Note: the PDK is modified. The flow below ran on IHP SG13G2 with a modified .lib file, in which the cells' delays, pin capacitances and power were randomly rescaled. The results are therefore not those of the original IHP SG13G2. The other PDK files (.lef, .gds, wire RC) are unchanged.

==> src/rtl/x_rr_sel_4_pkg.sv <==
// Shared types and constants for the 4-channel round-robin select generator.
package x_rr_sel_4_pkg;

    typedef enum logic {
        IDLE  = 1'b0,
        GRANT = 1'b1
    } state_e;

    typedef logic [1:0] ch_idx_t;

    localparam ch_idx_t CH_A = 2'd0;
    localparam ch_idx_t CH_B = 2'd1;
    localparam ch_idx_t CH_C = 2'd2;
    localparam ch_idx_t CH_D = 2'd3;

    // Channel after ch in the a->b->c->d->a rotation.
    function automatic ch_idx_t next_ch(input ch_idx_t ch);
        return ch + 2'd1;
    endfunction

endpackage

==> src/rtl/x_rr_pick_4.sv <==
// Combinational rotating priority encoder: first requester at or after ptr wins.
module x_rr_pick_4
    import x_rr_sel_4_pkg::*;
(
    input  logic [3:0] req,
    input  ch_idx_t    ptr,
    output ch_idx_t    win,
    output logic       hit
);

    // rot[k] is the request of the channel k positions after ptr.
    logic [3:0] rot;
    ch_idx_t    offs;

    generate
        for (genvar gi = 0; gi < 4; gi++) begin : g_rot
            assign rot[gi] = req[ptr + 2'(gi)];
        end
    endgenerate

    always_comb begin
        offs = 2'd0;
        if (rot[0])      offs = 2'd0;
        else if (rot[1]) offs = 2'd1;
        else if (rot[2]) offs = 2'd2;
        else if (rot[3]) offs = 2'd3;
    end

    assign hit = |req;
    assign win = ptr + offs;

endmodule

==> src/rtl/x_rr_sel_4.sv <==
// Round-robin select generator driving the index pins of a 4-to-1 mux;
// holds the winning index until ack or timeout, then rotates priority.
module x_rr_sel_4
    import x_rr_sel_4_pkg::*;
#(
    parameter int unsigned TIMEOUT = 15
) (
    input  logic i_clk,
    input  logic i_rst,
    input  logic i_req_a,
    input  logic i_req_b,
    input  logic i_req_c,
    input  logic i_req_d,
    input  logic i_ack,
    output logic o_idx_1,
    output logic o_idx_0,
    output logic o_vld,
    output logic o_timeout
);

    localparam int unsigned TW = (TIMEOUT == 0) ? 1 : $clog2(TIMEOUT + 1);
    localparam logic [TW-1:0] TCNT_LAST = TW'((TIMEOUT == 0) ? 0 : TIMEOUT - 1);

    state_e        state_q, state_d;
    ch_idx_t       ptr_q, ptr_d;
    ch_idx_t       idx_q, idx_d;
    logic [TW-1:0] tcnt_q, tcnt_d;
    logic          timeout_q, timeout_d;

    logic [3:0] req_vec;
    ch_idx_t    pick_win;
    logic       pick_hit;

    assign req_vec = {i_req_d, i_req_c, i_req_b, i_req_a};

    x_rr_pick_4 u_pick (
        .req (req_vec),
        .ptr (ptr_q),
        .win (pick_win),
        .hit (pick_hit)
    );

    always_comb begin
        state_d   = state_q;
        ptr_d     = ptr_q;
        idx_d     = idx_q;
        tcnt_d    = tcnt_q;
        timeout_d = 1'b0;
        case (state_q)
            IDLE: begin
                if (pick_hit) begin
                    idx_d   = pick_win;
                    tcnt_d  = '0;
                    state_d = GRANT;
                end
            end
            GRANT: begin
                // Ack takes precedence over an expiring timeout.
                if (i_ack) begin
                    ptr_d   = next_ch(idx_q);
                    state_d = IDLE;
                end else if ((TIMEOUT != 0) && (tcnt_q == TCNT_LAST)) begin
                    timeout_d = 1'b1;
                    ptr_d     = next_ch(idx_q);
                    state_d   = IDLE;
                end else if (tcnt_q != '1) begin
                    tcnt_d = tcnt_q + TW'(1);
                end
            end
            default: state_d = IDLE;
        endcase
    end

    always_ff @(posedge i_clk) begin
        if (i_rst) begin
            state_q   <= IDLE;
            ptr_q     <= CH_A;
            idx_q     <= CH_A;
            tcnt_q    <= '0;
            timeout_q <= 1'b0;
        end else begin
            state_q   <= state_d;
            ptr_q     <= ptr_d;
            idx_q     <= idx_d;
            tcnt_q    <= tcnt_d;
            timeout_q <= timeout_d;
        end
    end

    assign o_vld     = (state_q == GRANT);
    assign o_idx_1   = idx_q[1];
    assign o_idx_0   = idx_q[0];
    assign o_timeout = timeout_q;

endmodule
==> config.mk <==
export PLATFORM = ihp-sg13g2
export DESIGN_NAME = x_rr_sel_4
export DESIGN_NICKNAME = d
export VERILOG_FILES = /design/src/rtl/x_rr_sel_4_pkg.sv /design/src/rtl/x_rr_pick_4.sv /design/src/rtl/x_rr_sel_4.sv
export SDC_FILE = /design/constraint.sdc
export NUM_CORES = 1
export LEC_CHECK = 0
export BUFFER_PORTS_ARGS = -buffer_cell sg13g2_buf_1
export CORE_AREA = 20 20 83 86
export DETAILED_ROUTE_END_ITERATION = 8
export DIE_AREA = 0 0 103 106
export HOLD_SLACK_MARGIN = 0.1
export LIB_FILES = /design/modified/sg13g2_stdcell_typ_1p20V_25C.lib
export PLACE_DENSITY_LB_ADDON = 0.15
export SYNTH_ARGS = -nofsm -noshare
export SYNTH_HDL_FRONTEND = slang
export SYNTH_SLANG_ARGS = --single-unit
==> constraint.sdc <==
create_clock -name i_clk -period 1.13 [get_ports i_clk]
set_clock_uncertainty 0.2 [all_clocks]
set_input_delay 0.0565 -clock i_clk [delete_from_list [all_inputs] [get_ports i_clk]]
set_output_delay 0.0565 -clock i_clk [all_outputs]
set_load 0.01 [all_outputs]
==> ihp-sg13g2_excerpts/config.mk <==
# From ihp-sg13g2/config.mk (excerpt)
# A value set with ?= is a default, which the design's own settings replace.
export DONT_USE_CELLS += \
sg13g2_lgcp_1 \
sg13g2_sighold \
sg13g2_slgcp_1 \
sg13g2_dfrbp_2
export CORE_MARGIN ?= 17.5
export PLACE_DENSITY ?= 0.65
export MIN_ROUTING_LAYER    ?= Metal2
export MAX_ROUTING_LAYER    ?= Metal5
==> ihp-sg13g2_excerpts/tech.lef <==
# From ihp-sg13g2/lef/sg13g2_tech.lef (excerpt)
LAYER Metal1
  TYPE ROUTING ;
  DIRECTION HORIZONTAL ;
  PITCH 0.42 ;
  WIDTH 0.16 ;
END Metal1
LAYER Metal2
  TYPE ROUTING ;
  DIRECTION VERTICAL ;
  PITCH 0.48 ;
  WIDTH 0.20 ;
END Metal2
LAYER Metal3
  TYPE ROUTING ;
  DIRECTION HORIZONTAL ;
  PITCH 0.42 ;
  WIDTH 0.20 ;
END Metal3
LAYER Metal4
  TYPE ROUTING ;
  DIRECTION VERTICAL ;
  PITCH 0.48 ;
  WIDTH 0.20 ;
END Metal4
LAYER Metal5
  TYPE ROUTING ;
  DIRECTION HORIZONTAL ;
  PITCH 0.42 ;
  WIDTH 0.20 ;
END Metal5
# From ihp-sg13g2/lef/sg13g2_stdcell.lef (excerpt)
SITE CoreSite
  CLASS CORE ;
  SIZE 0.48 BY 3.78 ;
END CoreSite
==> ihp-sg13g2_excerpts/setRC.tcl <==
# From ihp-sg13g2/setRC.tcl (excerpt)
# kohm/um and pF/um, for estimates until the routed wires are extracted.
set_layer_rc -layer Metal2 -resistance 2.53519E-03 -capacitance 1.69121E-04
set_layer_rc -layer Metal3 -resistance 1.54329E-03 -capacitance 1.82832E-04
set_layer_rc -layer Metal4 -resistance 6.31424E-04 -capacitance 1.66454E-04
set_layer_rc -layer Metal5 -resistance 6.84051E-04 -capacitance 8.57431E-05
set_wire_rc -signal -resistance 2.07259E-03 -capacitance 1.73072E-04
set_wire_rc -clock -resistance 2.48603E-03 -capacitance 1.44812E-04
==> ihp-sg13g2_excerpts/modified/cells.lib <==
/* modified .lib (not the original values) */
/* An excerpt, not the whole library; the values are the modified ones that the flow read. Cells:
   for some kinds of gate, the type with the most instances after synthesis of the first run. Some
   cells of the worst setup path after layout of the first run are included. Delay tables are given
   for some arcs of that path, cut to the rows and columns near its slews and loads. The other
   tables are samples, cut to their first index points. Other cells, attributes and tables are
   omitted. */
/* /design/modified/sg13g2_stdcell_typ_1p20V_25C.lib (modified) */
library (sg13g2_stdcell_typ_1p20V_25C) {
  delay_model : table_lookup;
  capacitive_load_unit (1,pf);
  leakage_power_unit : "1pW";
  time_unit : "1ns";
  voltage_unit : "1V";
  nom_voltage : 1.2;
  power_lut_template (POWER_7x7ds1) {
    variable_1 : input_transition_time;
    variable_2 : total_output_net_capacitance;
  }
  lu_table_template (TIMING_DELAY_7x7ds1) {
    variable_1 : input_net_transition;
    variable_2 : total_output_net_capacitance;
  }
  power_lut_template (passive_POWER_7x1ds1) {
    variable_1 : input_transition_time;
  }
  cell (sg13g2_a21oi_1) {
    area : 9.072;
    cell_leakage_power : 164.847;
    pin (Y) {
      direction : "output";
      function : "!((A1*A2)+B1)";
      timing () {
        related_pin : "A1";
        timing_sense : negative_unate;
        timing_type : combinational;
        cell_rise (TIMING_DELAY_7x7ds1) {
          index_1 ("0.0186, 0.0966, 0.174");
          index_2 ("0.001, 0.0234, 0.039");
          values ( \
            "0.03659, 0.139388, 0.209614", \
            "0.0566653, 0.164706, 0.235263", \
            "0.0676545, 0.185993, 0.257447" \
          );
        }
      }
      internal_power () {
        related_pin : "B1";
        rise_power (POWER_7x7ds1) {
          index_1 ("0.0186, 0.0966");
          index_2 ("0.001, 0.0234, 0.039");
          values ( \
            "0.00280007, 0.00335874, 0.00330721", \
            "0.00272585, 0.00304801, 0.00310798" \
          );
        }
      }
    }
    pin (A1) {
      direction : "input";
      capacitance : 0.00313448;
      rise_capacitance : 0.00310536;
      fall_capacitance : 0.0031636;
    }
    pin (A2) {
      direction : "input";
      capacitance : 0.00317147;
      rise_capacitance : 0.00321965;
      fall_capacitance : 0.00312329;
    }
    pin (B1) {
      direction : "input";
      capacitance : 0.00299342;
      rise_capacitance : 0.00306675;
      fall_capacitance : 0.0029201;
    }
  }
  cell (sg13g2_and3_1) {
    area : 12.7008;
    cell_leakage_power : 118.796;
    pin (X) {
      direction : "output";
      function : "(A*B*C)";
      timing () {
        related_pin : "A";
        timing_sense : positive_unate;
        timing_type : combinational;
        cell_rise (TIMING_DELAY_7x7ds1) {
          index_1 ("0.0186, 0.0966, 0.174");
          index_2 ("0.001, 0.0234");
          values ( \
            "0.0539402, 0.0993048", \
            "0.07302, 0.118691", \
            "0.0869094, 0.133501" \
          );
        }
      }
    }
    pin (A) {
      direction : "input";
      capacitance : 0.00205393;
      rise_capacitance : 0.00204817;
      fall_capacitance : 0.00205969;
    }
    pin (B) {
      direction : "input";
      capacitance : 0.00203667;
      rise_capacitance : 0.00207079;
      fall_capacitance : 0.00200255;
    }
    pin (C) {
      direction : "input";
      capacitance : 0.00204321;
      rise_capacitance : 0.00208705;
      fall_capacitance : 0.00199936;
    }
  }
  cell (sg13g2_buf_1) {
    area : 7.2576;
    cell_leakage_power : 86.0473;
    pin (X) {
      direction : "output";
      function : "A";
    }
    pin (A) {
      direction : "input";
      capacitance : 0.00190125;
      rise_capacitance : 0.00192589;
      fall_capacitance : 0.0018766;
    }
  }
  cell (sg13g2_dfrbpq_1) {
    area : 48.9888;
    cell_leakage_power : 403.308;
    pin (Q) {
      direction : "output";
      function : "IQ";
      timing () {
        related_pin : "CLK";
        timing_sense : non_unate;
        timing_type : rising_edge;
        cell_rise (TIMING_DELAY_7x7ds1) {
          index_1 ("0.0186, 0.0966, 0.174");
          index_2 ("0.001, 0.0234, 0.039");
          values ( \
            "0.0984766, 0.13958, 0.166869", \
            "0.122146, 0.163612, 0.190974", \
            "0.138318, 0.179707, 0.207063" \
          );
        }
      }
    }
    pin (CLK) {
      direction : "input";
      capacitance : 0.00221574;
      rise_capacitance : 0.00237548;
      fall_capacitance : 0.00202938;
      internal_power () {
        rise_power (passive_POWER_7x1ds1) {
          index_1 ("0.0186, 0.0966");
          values ( \
            "0.013919, 0.0134322" \
          );
        }
      }
    }
    pin (D) {
      direction : "input";
      capacitance : 0.0011357;
      rise_capacitance : 0.00112762;
      fall_capacitance : 0.00114378;
    }
    pin (RESET_B) {
      direction : "input";
      capacitance : 0.00406933;
      rise_capacitance : 0.00407727;
      fall_capacitance : 0.0040627;
    }
    ff (IQ,IQN) {
      clear : "RESET_B'";
      clocked_on : "CLK";
      next_state : "D";
    }
  }
  cell (sg13g2_dlygate4sd3_1) {
    area : 16.3296;
    pin (X) {
      direction : "output";
      function : "A";
      timing () {
        related_pin : "A";
        timing_sense : positive_unate;
        timing_type : combinational;
        cell_fall (TIMING_DELAY_7x7ds1) {
          index_1 ("0.0186, 0.0966");
          index_2 ("0.001, 0.0234, 0.039");
          values ( \
            "0.380466, 0.463275, 0.505118", \
            "0.4262, 0.508983, 0.550278" \
          );
        }
      }
    }
    pin (A) {
      direction : "input";
      capacitance : 0.00126147;
      rise_capacitance : 0.00124585;
      fall_capacitance : 0.00127709;
    }
  }
  cell (sg13g2_inv_1) {
    area : 5.4432;
    cell_leakage_power : 57.3329;
    pin (Y) {
      direction : "output";
      function : "!(A)";
      timing () {
        related_pin : "A";
        timing_sense : negative_unate;
        timing_type : combinational;
        cell_rise (TIMING_DELAY_7x7ds1) {
          index_1 ("0.0186, 0.0966");
          index_2 ("0.001, 0.0234");
          values ( \
            "0.0135727, 0.056032", \
            "0.02629, 0.0840701" \
          );
        }
      }
    }
    pin (A) {
      direction : "input";
      capacitance : 0.00295347;
      rise_capacitance : 0.00300678;
      fall_capacitance : 0.00290018;
    }
  }
  cell (sg13g2_nand2_1) {
    area : 7.2576;
    cell_leakage_power : 79.6207;
    pin (Y) {
      direction : "output";
      function : "!(A*B)";
    }
    pin (A) {
      direction : "input";
      capacitance : 0.00320338;
      rise_capacitance : 0.00324968;
      fall_capacitance : 0.00315708;
    }
    pin (B) {
      direction : "input";
      capacitance : 0.00330571;
      rise_capacitance : 0.00343659;
      fall_capacitance : 0.00317482;
    }
  }
  cell (sg13g2_nand3_1) {
    area : 9.072;
    pin (Y) {
      direction : "output";
      function : "!(A*B*C)";
      timing () {
        related_pin : "B";
        timing_sense : negative_unate;
        timing_type : combinational;
        cell_fall (TIMING_DELAY_7x7ds1) {
          index_1 ("0.0966, 0.174");
          index_2 ("0.001, 0.0234, 0.039");
          values ( \
            "0.0563036, 0.158376, 0.22474", \
            "0.0684702, 0.180774, 0.248296" \
          );
        }
      }
    }
    pin (A) {
      direction : "input";
      capacitance : 0.00319654;
      rise_capacitance : 0.00323647;
      fall_capacitance : 0.00315662;
    }
    pin (B) {
      direction : "input";
      capacitance : 0.00334053;
      rise_capacitance : 0.00345755;
      fall_capacitance : 0.00322352;
    }
    pin (C) {
      direction : "input";
      capacitance : 0.00330688;
      rise_capacitance : 0.00344128;
      fall_capacitance : 0.00317248;
    }
  }
  cell (sg13g2_nor2b_1) {
    area : 9.072;
    cell_leakage_power : 138.073;
    pin (Y) {
      direction : "output";
      function : "!(A+!B_N)";
    }
    pin (A) {
      direction : "input";
      capacitance : 0.00353741;
      rise_capacitance : 0.00362683;
      fall_capacitance : 0.00344799;
    }
    pin (B_N) {
      direction : "input";
      capacitance : 0.00274178;
      rise_capacitance : 0.00277832;
      fall_capacitance : 0.00270525;
    }
  }
  cell (sg13g2_nor4_2) {
    area : 21.7728;
    pin (Y) {
      direction : "output";
      function : "!(A+B+C+D)";
      timing () {
        related_pin : "B";
        timing_sense : negative_unate;
        timing_type : combinational;
        cell_rise (TIMING_DELAY_7x7ds1) {
          index_1 ("0.0186, 0.0966, 0.174, 0.3294");
          index_2 ("0.001, 0.0468");
          values ( \
            "0.0915057, 0.32784", \
            "0.113324, 0.350801", \
            "0.127524, 0.369062", \
            "0.14709, 0.40369" \
          );
        }
      }
    }
    pin (A) {
      direction : "input";
      capacitance : 0.00696824;
      rise_capacitance : 0.00688774;
      fall_capacitance : 0.00704873;
    }
    pin (B) {
      direction : "input";
      capacitance : 0.00691776;
      rise_capacitance : 0.00689677;
      fall_capacitance : 0.00693874;
    }
    pin (C) {
      direction : "input";
      capacitance : 0.00686319;
      rise_capacitance : 0.00689718;
      fall_capacitance : 0.0068292;
    }
    pin (D) {
      direction : "input";
      capacitance : 0.0066961;
      rise_capacitance : 0.0069196;
      fall_capacitance : 0.0064726;
    }
  }
  cell (sg13g2_o21ai_1) {
    area : 9.072;
    cell_leakage_power : 107.644;
    pin (Y) {
      direction : "output";
      function : "!((A1+A2)*B1)";
      timing () {
        related_pin : "A1";
        timing_sense : negative_unate;
        timing_type : combinational;
        cell_rise (TIMING_DELAY_7x7ds1) {
          index_1 ("0.0186, 0.0966, 0.174");
          index_2 ("0.001, 0.0234, 0.039");
          values ( \
            "0.0701836, 0.234808, 0.347533", \
            "0.100116, 0.268834, 0.381856", \
            "0.119578, 0.297953, 0.411389" \
          );
        }
      }
      internal_power () {
        related_pin : "B1";
        rise_power (POWER_7x7ds1) {
          index_1 ("0.0186, 0.0966, 0.174");
          index_2 ("0.001, 0.0234");
          values ( \
            "0.00257195, 0.00335189", \
            "0.00233903, 0.00299344", \
            "0.00256422, 0.00277375" \
          );
        }
      }
    }
    pin (A1) {
      direction : "input";
      capacitance : 0.00286582;
      rise_capacitance : 0.00294455;
      fall_capacitance : 0.00278708;
    }
    pin (A2) {
      direction : "input";
      capacitance : 0.00283951;
      rise_capacitance : 0.00299841;
      fall_capacitance : 0.00268061;
    }
    pin (B1) {
      direction : "input";
      capacitance : 0.00272819;
      rise_capacitance : 0.00280468;
      fall_capacitance : 0.00265169;
    }
  }
  cell (sg13g2_or2_1) {
    area : 9.072;
    cell_leakage_power : 151.661;
    pin (X) {
      direction : "output";
      function : "(A+B)";
      timing () {
        related_pin : "A";
        timing_sense : positive_unate;
        timing_type : combinational;
        cell_rise (TIMING_DELAY_7x7ds1) {
          index_1 ("0.0186, 0.0966, 0.174");
          index_2 ("0.001, 0.0234, 0.039");
          values ( \
            "0.0586214, 0.127235, 0.172405", \
            "0.0972716, 0.166429, 0.211655", \
            "0.122197, 0.192259, 0.237441" \
          );
        }
      }
    }
    pin (A) {
      direction : "input";
      capacitance : 0.001975;
      rise_capacitance : 0.00196744;
      fall_capacitance : 0.00198255;
    }
    pin (B) {
      direction : "input";
      capacitance : 0.0018377;
      rise_capacitance : 0.00187917;
      fall_capacitance : 0.00179622;
    }
  }
  cell (sg13g2_tiehi) {
    area : 7.2576;
    cell_leakage_power : 56.9048;
    pin (L_HI) {
      direction : "output";
      function : "1";
    }
  }
  cell (sg13g2_xnor2_1) {
    area : 14.5152;
    cell_leakage_power : 216.191;
    pin (Y) {
      direction : "output";
      function : "!(A^B)";
      timing () {
        related_pin : "A";
        timing_sense : non_unate;
        timing_type : combinational;
        cell_rise (TIMING_DELAY_7x7ds1) {
          index_1 ("0.0186, 0.0966, 0.174");
          index_2 ("0.001, 0.0234, 0.039");
          values ( \
            "0.0386212, 0.132355, 0.196206", \
            "0.0581758, 0.155194, 0.219304", \
            "0.0703235, 0.174921, 0.239585" \
          );
        }
      }
    }
    pin (A) {
      direction : "input";
      capacitance : 0.00494718;
      rise_capacitance : 0.00497638;
      fall_capacitance : 0.00491797;
    }
    pin (B) {
      direction : "input";
      capacitance : 0.00447771;
      rise_capacitance : 0.00449646;
      fall_capacitance : 0.00445897;
    }
  }
}
(results with the modified .lib)
; ---- Yosys cells after proc, flatten, opt, wreduce, memory -nomap -nowiden
; Index checks and enable logic that the tools add are counted.
[word_totals]
register_bits = 10
inputBits = 7
output_inout_bits = 4
elab_cells = 52
[classes]
n_addsub = 6
magnitude_cmp = 4
n_eq_ne = 6
n_mux = 24
bitwise_logic = 1
n_reduce_logical = 6
[ops]
columns = op, count
row1 = two-way mux 4 bit, 4
row2 = < comparator 2 x 3 -> 1 bit (second input constant), 4
row3 = two-way mux 2 bit, 6
row4 = binary-select mux 1 bit (select 2 bit), 4
row5 = two-way mux 1 bit, 8
row6 = case mux 4 bit (2 select lines), 1
row7 = != test 2 bit (second input constant), 3
row8 = adder 2 x 1 -> 2 bit (second input constant), 2
row9 = adder 2 bit (second input constant), 2
row10 = adder 4 x 1 -> 4 bit (second input constant), 1
row11 = == test 4 bit (second input constant), 1
row12 = != test 4 bit (second input constant), 1
row13 = AND reduction 2 bit, 2
row14 = AND reduction 4 bit, 1
row15 = OR reduction 4 bit, 1
row16 = OR reduction 3 bit, 1
row17 = adder 2 bit, 1
row18 = != test 2 x 1 -> 1 bit (second input constant), 1
row19 = case mux 1 bit (2 select lines), 1
row20 = nonzero test 2 bit, 1
row21 = NOT 1 bit, 1

; ---- Logic depth before layout (Yosys ltp)
; Gate-level depths: netlist of the first run.
[logic_depth]
word_depth = 8
depth_mapped = 5
depth_no_buf = 4

; ---- Cells and area by module
; From an unflattened synthesis of the first run, not the netlist that was laid out.
[unflattened]
cells_unflattened = 73
area_unflattened_um2 = 1106.7
[modules_own_cells]
columns = module, instances, cells_each, area_per_inst_um2, seq_area_each_um2
row1 = x_rr_sel_4, 1, 56, 927.2, 489.9
row2 = x_rr_pick_4, 1, 17, 179.6, 0.0

; ---- Worst setup path after synthesis of the first run
; OpenSTA, ideal clock, no wires.
[synth_path]
path_type = flip-flop to flip-flop
from = reg state_q, in the netlist o_vld
to = reg tcnt_q[3]
arrival_ns = 0.553
t_required_ns = 0.850
path_slack_ns = 0.297
path_stages_with_launch = 6
path_buffers = 1
cell_sequence = dfrbpq_1 buf_8 nor2b_1 and4_1 a21oi_1 nor3_1
[synth_between]
elab_chain_len = 3
word_cells_on_any_way = 7
[synth_lines]
columns = element, line
row1 = start: declaration, x_rr_sel_4.sv:24  ; state_e state_q, state_d;
row2 = start signal: assignment, x_rr_sel_4.sv:82  ; state_q <= state_d;
row3 = NOT 1 bit, -
row4 = != test 2 bit (no source line), -
row5 = AND reduction 4 bit (no source line), -
row6 = end signal: assignment, x_rr_sel_4.sv:85  ; tcnt_q <= tcnt_d;
row7 = end: declaration, x_rr_sel_4.sv:27  ; logic [TW-1:0] tcnt_q, tcnt_d;
; Several ways; a longest one is shown, not always the timed one.
; A chain may end at the register's enable or synchronous reset.

; ---- Worst setup path after layout of the first run
[layout_path]
from = in i_req_c
to = reg tcnt_q[0]
[layout_between]
elab_chain_len = 3
[layout_lines]
columns = element, line
row1 = start: declaration, x_rr_sel_4.sv:12  ; input logic i_req_c,
row2 = OR reduction 4 bit, x_rr_pick_4.sv:29  ; assign hit = |req;
row3 = != test 2 bit (no source line), -
row4 = AND reduction 4 bit (no source line), -
; No other way between the ends.

; ---- Cells and area after synthesis of the first run, for the excerpt's cell types
[synth_cell_usage]
columns = cell_type, count, area_um2
row1 = dfrbpq_1, 10, 489.9
row2 = a21oi_1, 10, 90.7
row3 = o21ai_1, 8, 72.6
row4 = nor2b_1, 4, 36.3
row5 = nand2_1, 3, 21.8
row6 = inv_1, 3, 16.3
row7 = xnor2_1, 2, 29.0
row8 = and3_1, 2, 25.4
row9 = nand3_1, 2, 18.1
row10 = buf_1, 2, 14.5
row11 = or2_1, 1, 9.1
row12 = tiehi, 1, 7.3
row13 = types not in the excerpt (10), 20, 225.0
row14 = all cells, 68, 1056.0

; ---- Worst setup path after layout of the first run, arc by arc
; With extracted wires. A load is pins plus wire; the timer also models wire resistance, so a delay can differ from the table's value at that load.
[layout_path_start]
path_type = input port to flip-flop
port_arrival_ns = 0.0565
[layout_path_arcs]
columns = cell_type, arc, edge_in_out, wire_delay_in_ns, input_transition_ns, fanout, output_load_pF, arc_delay_ns, out_arrival_ns
row1 = dlygate4sd3_1, A -> X, fall -> fall, 0.0000, 0.0001, 4, 0.0248, 0.4559, 0.5125
row2 = nor4_2, B -> Y, fall -> rise, 0.0004, 0.1073, 2, 0.0102, 0.1632, 0.6760
row3 = or2_1, A -> X, rise -> rise, 0.0000, 0.1276, 4, 0.0226, 0.1741, 0.8502
row4 = nand3_1, B -> Y, rise -> fall, 0.0003, 0.1033, 1, 0.0038, 0.0701, 0.9206
row5 = a21oi_1, A1 -> Y, fall -> rise, 0.0000, 0.0467, 1, 0.0016, 0.0467, 0.9674
[layout_path_end]
arrival_ns = 0.9674
t_required_ns = 1.0171
path_slack_ns = 0.0497

(results with the modified .lib)
==> results of run 1 <==
## state kept, by name (all words and copies together) (netlist names)
register   flops
o_vld          1
o_timeout      1
ptr_q          2
tcnt_q         4
idx_q          2
## power by group
group	total, µW	switching (µW)	internal, µW
Sequential	634	9.09	625
Combinational	125	52.9	72.6
Clock	119	63.2	55.2
## per-layer routing
layer   up-vias  part of all wire, %
Metal5        -                    0
Metal4        0                 0.15
Metal3        2                   50
Metal2      253                   50
Metal1      308                    -
## through the flow
step           cells  setup slack, ns
2_1_floorplan     77            0.297
3_3_place_gp      87            0.227
3_5_place_dp      87            0.218
4_1_cts          107           0.0119
5_1_grt          104           0.0117
6_report         104           0.0497
## cell usage after synthesis
master    count
a21oi_1      10
dfrbpq_1     10
o21ai_1       8
nor2_1        4
nor2b_1       4
inv_1         3
nand2_1       3
nor3_1        3
and2_1        2
and3_1        2
buf_1         2
nand2b_1      2
nand3_1       2
nand3b_1      2
nor3_2        2
nor4_1        2
xnor2_1       2
a221oi_1      1
and4_1        1
buf_8         1
or2_1         1
tiehi         1
## worst max-delay path: stages
cell,delay (ns)
dlygate4sd3_1,0.46
nor4_2,0.16
or2_1,0.17
nand3_1,0.07
a21oi_1,0.05
## timing repair
| action | CTS | global route |
|---|---|---|
| gates resized for setup | 0 | 2 |
| hold endpoints to repair | 10 | 4 |
| endpoints found under the setup margin | 0 | 4 |
## cell families after synthesis
| group | count (synthesis) | synth area share [%] |
|---|---|---|
| and+or+nand+nor | 30 | 28.2 |
| AOI/OAI and AO/OA | 19 | 16.8 |
| DFF | 10 | 46.4 |
| buffers and inverters | 6 | 5.15 |
| xor gates and xnor gates | 2 | 2.75 |
| other | 1 | 0.687 |
## path summary, 6_finish.rpt
path                                               end  cells after the start
worst max-delay path            tcnt_q[0]$_SDFFE_PP0P_                      5
worst min-delay path            tcnt_q[2]$_SDFFE_PP0P_                      4
worst max register to register  tcnt_q[1]$_SDFFE_PP0P_                      3
worst min register to register    o_timeout$_SDFF_PP0_                      3
## area by class of cell
cell class | count | share of cell area [%]
Sequential cell | 10 | 33.4
Timing Repair Buffer | 27 | 23.3
Inverter | 3 | 1.11
Tie cell | 10 | 4.95
Clock buffer | 3 | 1.86
Multi-Input combinational cell | 51 | 35.4
==> flow_metrics.py, run 1 <==
metrics = {
    "cts": {
        "cts_hold_buf": 17,
        "postCtsSetupRepairBufs": 0,
        "cts_buffer_depth": 2,
        "htreeDepth": 1,
        "numCtsBuffers": 3,
        "cts_root_buffer": "buf_2",
        "cts.sinks": 10,
        "clk-insertion-delay-late_ns": 0.16,
        "cts_tree": "done",
        "clkTransAtPathRegs_ns": 0.06,
    },
    "setup_path": {
        "cp-startpoint": "i_req_c",
        "worstPathMaxFanout": 4,
        "start_kind": "input pin",
        "timing.rr.start": "tcnt_q[0]$_SDFFE_PP0P_",
        "crit_type": "input pin to flop",
        "worstSetupEndpointType": "flop",
        "cp.required_ns": 1.02,
        "arrival_ns": 0.97,
        "r2r_slack_ns": 0.08,
    },
    "synth": {
        "synth_area_mm2": 0.00106,
        "ys_seq_area_share_pct": 46.4,
        "synthCells": 68,
        "synth_seq_cells": 10,
        "ys_top_cells_by_area": "dfrbpq_1, a21oi_1, o21ai_1, nor2b_1, nor3_2",
        "synth_top_area_share_pct": 46.4,
        "synth.distinct_cells": 22,
        "ys_warn_count": 1,
        "postSynthAreaPerCell_um2": 15.5,
        "yosys.area.top_type": "dfrbpq_1",
    },
    "drt": {
        "wl_metal2_um": 1000,
        "via_per_inst": 5.41,
        "postRouteAntennaNets": 0,
        "wl_um": 2010,
        "post_drt_wl_per_cell_um": 19.3,
        "firstDrtPassIters": 4,
        "drc_errors": 0,
        "dr_wl_metal3_um": 1000,
        "vias": 563,
        "wl_metal4_um": 3,
        "drtIter0Drc": 29,
    },
    "status": {
        "status": "finished with violations",
        "violations": "hold timing",
    },
    "sta": {
        "slew_viol_final": 0,
        "max_slew_margin_pct": 91.6,
        "hold_slack_ns": -0.0204,
        "max_freq_ghz": 0.926,
        "tightest_slew_ns": 0.210,
        "rsz0062_at_grt": "false",
        "timing.setup.tns_ns": 0,
        "setup_viol_count_final": 0,
        "period_needed_ns": 1.08,
        "hold_viol": 3,
        "min_period_over_period_pct": 95.6,
        "drv_fanout": 0,
    },
    "worst_hold_path": {
        "hold_start": "i_req_d",
        "hp-class": "input pin to flop",
    },
    "final_layout": {
        "regArea_um2": 490,
        "drive_above_1_share_pct": 6.73,
        "final_cell_mix": "dlygate4sd3_1, buf_1, a21oi_1, dfrbpq_1, tiehi",
        "fin_area_mm2": 0.00147,
        "antenna_cells": 0,
        "fillerInstances": 252,
        "multi_input_area_um2": 519,
        "syn2layout_area_growth_pct": 38.8,
        "fin_nets": 113,
        "final_common_cell": "dlygate4sd3_1",
        "final_core_util_pct": 38.8,
    },
    "place": {
        "hpwl_um": 1400,
        "place_congestion": 0.505,
        "io_buffer_count": 10,
        "placed_area_mm2": 0.00118,
    },
    "floorplan": {
        "num_rows": 16,
        "tap_cells": 0,
        "start_util_pct": 28.0,
        "fp.dieArea_mm2": 0.0109,
        "die_h_um": 106,
        "coreArea_mm2": 0.00377,
        "die_w_um": 103,
        "io_pins": 11,
    },
    "power_and_ir_drop": {
        "powerDensity_mw_per_mm2": 599,
        "total_power_uw": 878,
        "p_leak_uw": 0.145,
        "worst_ir_drop_vdd_v": 0.00250,
    },
    "global_route": {
        "grtUsagemetal2_pct": 6.76,
        "antenna_found_initial": 0,
        "first_global_vias": 596,
        "grt_pass1_wl_um": 3390,
        "track_usage_pct": 2.82,
        "grt-ovfl-total": 0,
        "grt_use_metal3_pct": 4.81,
        "metal4_usage_pct": 0,
        "grt_max_degree": 9,
        "grt-busiest-layer": "Metal2",
    },
    "flow_run": {
        "drv_cap": 0,
    },
}
Note: power is estimated with default switching activity, not from simulation.
==> inputs of run 2 (changes only) <==
--- a/config.mk
+++ b/config.mk
@@ -12,6 +12,8 @@
 export HOLD_SLACK_MARGIN = 0.1
 export LIB_FILES = /design/modified/sg13g2_stdcell_typ_1p20V_25C.lib
 export PLACE_DENSITY_LB_ADDON = 0.15
+export SKIP_CTS_REPAIR_TIMING = 1
 export SYNTH_ARGS = -nofsm -noshare
 export SYNTH_HDL_FRONTEND = slang
+export SYNTH_HIERARCHICAL = 1
 export SYNTH_SLANG_ARGS = --single-unit
(results with the modified .lib)
==> run 2 against run 1 <==
Compared with the run above:
- the run still ends with hold timing unresolved
- critical path depth down 1
- largest power group unchanged
- hold slack worse by 0.017 ns
- sequential share of layout area up 2.0 points
- flip-flop and latch count unchanged
- critical endpoint unchanged
- highest routed layer unchanged
==> flow_metrics.py, run 2 <==
metrics = {
    "floorplan": {
        "coreArea_mm2": 0.00377,
        "num_rows": 16,
        "tap_cells": 0,
        "die_w_um": 103,
        "start_util_pct": 29.3,
        "die_h_um": 106,
        "fp.dieArea_mm2": 0.0109,
        "io_pins": 11,
    },
    "sta": {
        "max_freq_ghz": 0.924,
        "rsz0062_at_grt": "false",
        "tightest_slew_ns": 0.188,
        "setup_viol_count_final": 0,
        "slew_viol_final": 0,
        "max_slew_margin_pct": 92.5,
        "drv_fanout": 0,
        "hold_slack_ns": -0.0378,
        "timing.setup.tns_ns": 0,
        "period_needed_ns": 1.08,
        "hold_viol": 3,
        "min_period_over_period_pct": 95.8,
    },
    "final_layout": {
        "drive_above_1_share_pct": 6.80,
        "fillerInstances": 259,
        "reg.largest.list": "tcnt_q (4), idx_q (2), ptr_q (2)",
        "final-instance-count-excl-fill": 103,
        "fin_area_mm2": 0.00138,
        "largest_reg_flops": 4,
        "top_register": "tcnt_q",
        "fin_nets": 112,
        "antenna_cells": 0,
        "syn2layout_area_growth_pct": 25.1,
        "final_common_cell": "buf_1",
        "final_cell_mix": "buf_1, dfrbpq_1, tiehi",
    },
    "synth": {
        "synth_top_area_share_pct": 44.3,
        "postSynthAreaPerCell_um2": 15.2,
        "synthCells": 73,
        "ys_warn_count": 4,
        "synth_area_mm2": 0.00111,
        "synth.distinct_cells": 24,
        "synth_seq_cells": 10,
        "yosys.area.top_type": "dfrbpq_1",
        "synthFlopType": "dfrbpq_1",
        "ys_seq_area_share_pct": 44.3,
        "yosysMostFrequentCell": "dfrbpq_1",
        "ys_top_cells_by_area": "dfrbpq_1, nor2_1, a221oi_1, nand2_1, nand2b_1",
        "yosys-top-cells-count": "dfrbpq_1, nor2_1, nand2_1",
    },
    "status": {
        "status": "finished with violations",
        "violations": "hold timing",
    },
    "power_and_ir_drop": {
        "worst_ir_drop_vdd_v": 0.00411,
        "powerDensity_mw_per_mm2": 620,
        "p_leak_uw": 0.149,
    },
    "drt": {
        "postRouteAntennaNets": 0,
        "vias": 583,
        "drtIter0Drc": 39,
        "via_per_inst": 5.66,
        "firstDrtPassIters": 4,
        "drc_errors": 0,
        "wl_um": 2010,
        "post_drt_wl_per_cell_um": 19.5,
    },
    "setup_path": {
        "crit_type": "flop to flop",
        "cp.required_ns": 1.01,
        "worstSetupEndpointType": "flop",
        "worstPathMaxFanout": 4,
        "arrival_ns": 0.96,
        "start_kind": "flop",
    },
    "cts": {
        "cts_buffer_depth": 2,
        "clkTransAtPathRegs_ns": 0.05,
        "cts.sinks": 10,
        "htreeDepth": 1,
        "numCtsBuffers": 3,
        "cts_root_buffer": "buf_2",
        "cts_tree": "done",
        "clk-insertion-delay-late_ns": 0.16,
    },
    "global_route": {
        "antenna_found_initial": 0,
        "first_global_vias": 580,
        "grt_max_degree": 9,
        "grt_pass1_wl_um": 3280,
        "grt-ovfl-total": 0,
        "track_usage_pct": 2.76,
    },
    "place": {
        "place_congestion": 0.483,
        "hpwl_um": 1540,
        "io_buffer_count": 10,
        "placedCellCount": 94,
        "placed_area_mm2": 0.00126,
    },
    "worst_hold_path": {
        "hp-class": "input pin to flop",
    },
    "flow_run": {
        "drv_cap": 0,
    },
}
==> run 2: cell types whose count changed after synthesis, sizes merged, moves of 2 or more <==
cell    delta
nand2b     +4
nor3       -4
nand3b     -2
o21ai      -4
inv        +4
buf        -2
a21o       +3
nor2       +5
nand4      +2
nand2      +5
a21oi      -8
and2       -2
a221oi     +3
mux2       +3
==> run 2: routing by layer <==
metal   GRT usage, %  vias up  wire length, µm
Metal5             0        -                0
Metal4             0        0               23
Metal3          4.58        9              916
Metal2          6.76      263             1070
Metal1             -      311                -
==> run 2: cell type report <==
cell class                 instances  area, µm²  area share, %
sequential                        10        490           35.4
timing repair buffer              19        192           13.9
tie                               10       72.6           5.24
clock buffer                       3       27.2           1.97
inverter                           7       39.9           2.88
multi-input combinational         54        562           40.6
==> run 2: logic make-up (layout without fill, tap and decap cells) <==
| group | count (synthesis) | count (layout) | share of synthesized area [%] |
|---|---|---|---|
| muxes | 3 | 3 | 5.08 |
| xor gates and xnor gates | 1 | 1 | 1.31 |
| DFF | 10 | 10 | 44.3 |
| other | 1 | 10 | 0.656 |
| buffers and inverters | 8 | 29 | 4.26 |
| and+or+nand+nor | 36 | 36 | 29.8 |
| AOI/OAI and AO/OA | 14 | 14 | 14.6 |
==> run 2: worst paths after layout <==
check | start | end | slack [ns] | cells after the start
worst min register to register | tcnt_q[3]$_SDFFE_PP0P_ | tcnt_q[3]$_SDFFE_PP0P_ | 0 | 2
worst max-delay path | tcnt_q[0]$_SDFFE_PP0P_ | tcnt_q[0]$_SDFFE_PP0P_ | 0.05 | 4
worst max register to register | tcnt_q[0]$_SDFFE_PP0P_ | tcnt_q[0]$_SDFFE_PP0P_ | 0.05 | 4
worst min-delay path | i_req_b | idx_q[0]$_SDFFE_PP0P_ | -0.04 | 5
==> run 2: per-stage QoR <==
stage	total power (µW)	setup WS (ns)	utilization [%]
after CTS	850	0.275	34.1
after floorplan	708	0.285	-
after detailed placement	735	0.112	33.4
final	858	0.0480	36.7
after global routing	892	0.0129	36.7
after global placement	736	0.119	33.4
==> run 2: power breakdown <==
part | internal [µW] | total [µW] | switching (µW)
clock | 55.1 | 115 | 59.8
sequential | 624 | 635 | 11.3
combinational | 59.7 | 108 | 48.2
==> run 2: critical path: stages, from the launching register on <==
cell and delay, ns:
dfrbpq_1 0.13, dlygate4sd3_1 0.41, nor2b_1 0.11, nand4_1 0.11
o21ai_1 0.06
==> inputs of run 3 (changes only) <==
--- a/config.mk
+++ b/config.mk
@@ -6,9 +6,9 @@
 export NUM_CORES = 1
 export LEC_CHECK = 0
 export BUFFER_PORTS_ARGS = -buffer_cell sg13g2_buf_1
-export CORE_AREA = 20 20 83 86
+export CORE_AREA = 18 18 81 84
 export DETAILED_ROUTE_END_ITERATION = 8
-export DIE_AREA = 0 0 103 106
+export DIE_AREA = 0 0 99 102
 export HOLD_SLACK_MARGIN = 0.1
 export LIB_FILES = /design/modified/sg13g2_stdcell_typ_1p20V_25C.lib
 export PLACE_DENSITY_LB_ADDON = 0.15
(results with the modified .lib)
==> run 3 against run 2 <==
Compared with the run above:
- the run still ends with hold timing unresolved
- power barely moved
- hold slack better by 0.0019 ns
- first-iteration DRC count shrank 5.1%
- combinational power barely moved
- setup slack better by 0.042 ns
- cell count is 0.97% higher
- clock power is essentially flat
- wire length shrank 4.5%
- non-clock buffer count grew 1
- sequential power about the same
==> flow_metrics.py, run 3 (synthesized netlist as in run 2, its figures left out) <==
metrics = {
    "sta": {
        "timing.setup.tns_ns": 0,
        "slew_viol_final": 0,
        "hold_slack_ns": -0.0359,
        "drv_fanout": 0,
        "period_needed_ns": 1.04,
        "tightest_slew_ns": 0.230,
        "max_slew_margin_pct": 90.8,
        "rsz0062_at_grt": "false",
        "min_period_over_period_pct": 92.0,
        "hold_viol": 3,
        "setup_viol_count_final": 0,
        "max_freq_ghz": 0.962,
    },
    "drt": {
        "firstDrtPassIters": 4,
        "vias": 559,
        "drtIter0Drc": 37,
        "post_drt_wl_per_cell_um": 18.4,
        "wl_um": 1920,
        "drc_errors": 0,
        "postRouteAntennaNets": 0,
        "via_per_inst": 5.38,
    },
    "power_and_ir_drop": {
        "p_leak_uw": 0.162,
        "worst_ir_drop_vdd_v": 0.00374,
        "powerDensity_mw_per_mm2": 617,
    },
    "floorplan": {
        "start_util_pct": 27.6,
        "die_h_um": 102,
        "die_w_um": 99,
        "io_pins": 11,
        "num_rows": 17,
        "coreArea_mm2": 0.00401,
        "tap_cells": 0,
        "fp.dieArea_mm2": 0.0101,
    },
    "setup_path": {
        "crit_buf_inv": 1,
        "slowest_stage": "dlygate4sd3_1",
        "r2r_slack_ns": 0.09,
        "reg2regPathDepth": 3,
        "slowest_delay_ns": 0.46,
        "cp.required_ns": 1.01,
        "arrival_ns": 0.92,
        "critical_path.top_delay_family": "buffers and inverters",
        "timing.rr.start": "tcnt_q[0]$_SDFFE_PP0P_",
        "crit_type": "flop to flop",
        "worstPathMaxFanout": 4,
        "worstSetupEndpointType": "flop",
        "path_cells": "dlygate4sd3_1 -> nand4_1 -> a221oi_1",
        "start_kind": "flop",
        "rr_endpoint": "tcnt_q[3]$_SDFFE_PP0P_",
    },
    "cts": {
        "numCtsBuffers": 3,
        "htreeDepth": 1,
        "cts_tree": "done",
        "clkTransAtPathRegs_ns": 0.05,
        "cts_root_buffer": "buf_2",
        "cts.sinks": 10,
        "clk-insertion-delay-late_ns": 0.16,
        "cts_buffer_depth": 2,
    },
    "worst_hold_path": {
        "holdPathEnd": "tcnt_q[3]$_SDFFE_PP0P_",
        "min_path_cells": 3,
        "hp-class": "input pin to flop",
        "hold_start": "i_req_a",
    },
    "global_route": {
        "first_global_vias": 540,
        "grt_pass1_wl_um": 3020,
        "grt_max_degree": 9,
        "antenna_found_initial": 0,
        "track_usage_pct": 2.77,
        "grt-ovfl-total": 0,
    },
    "place": {
        "io_buffer_count": 10,
        "hpwl_um": 1520,
        "placedCellCount": 95,
        "place_congestion": 0.471,
    },
    "final_layout": {
        "syn2layout_area_growth_pct": 25.7,
        "largest_reg_flops": 4,
        "drive_above_1_share_pct": 6.73,
        "reg.largest.list": "tcnt_q (4), idx_q (2), ptr_q (2)",
        "fin_nets": 113,
        "final-instance-count-excl-fill": 104,
        "top_register": "tcnt_q",
        "final_cell_mix": "buf_1, dfrbpq_1, tiehi",
        "final_common_cell": "buf_1",
        "antenna_cells": 0,
    },
    "status": {
        "violations": "hold timing",
        "status": "finished with violations",
    },
    "flow_run": {
        "drv_cap": 0,
    },
}
==> run 3: cell count changes in the layout (fill, tap and decap cells not counted), sizes merged <==
| cell | change |
|---|---|
| buf | +1 |
==> run 3: report_power, final <==
group	switching (µW)	total (µW)	internal (µW)
registers	10.6	634	623
clock network	62.4	118	55.2
logic	46.4	107	60.3
==> run 3: per-layer routing <==
layer   track usage, %  vias up  routed length, µm
Metal4               0        0                 22
Metal2            6.54      241               1010
Metal1               -      312                  -
Metal3            4.72        6                889
Metal5               0        -                  0
==> run 3: final cells by class <==
class                           instances  area, µm²
Clock buffer                            3       27.2
Fill cell                             277       2620
Inverter                                7       39.9
Multi-Input combinational cell         54        562
Sequential cell                        10        490
Tie cell                               10       72.6
Timing Repair Buffer                   20        200
==> run 3: worst max path at each step <==
stage                                 startpoint                     end  slack, ns  cells after the start
after detailed placement                 i_req_c  tcnt_q[1]$_SDFFE_PP0P_        0.1                      5
after CTS                                i_req_c  tcnt_q[1]$_SDFFE_PP0P_       0.26                      5
after global placement                   i_req_c  tcnt_q[1]$_SDFFE_PP0P_       0.11                      5
after floorplan                          i_req_c  tcnt_q[1]$_SDFFE_PP0P_       0.28                      4
after global routing                       i_rst  tcnt_q[0]$_SDFFE_PP0P_       0.03                      6
final                     tcnt_q[0]$_SDFFE_PP0P_  tcnt_q[3]$_SDFFE_PP0P_       0.09                      3
==> run 3: per-stage QoR <==
stage	power, µW	setup WS (ns)	util [%]	instance area [µm²]
floorplan	708	0.285	-	1170
global placement	736	0.107	31.6	1270
detailed placement	735	0.0958	31.6	1270
CTS	850	0.262	32.3	1290
global route	889	0.0344	34.7	1390
finish	858	0.0901	34.7	1390
==> run 3: worst reg2reg max path: stages (launching register included) <==
cell and delay [ns]:
dfrbpq_1 0.14, dlygate4sd3_1 0.46, nand4_1 0.08, a221oi_1 0.09
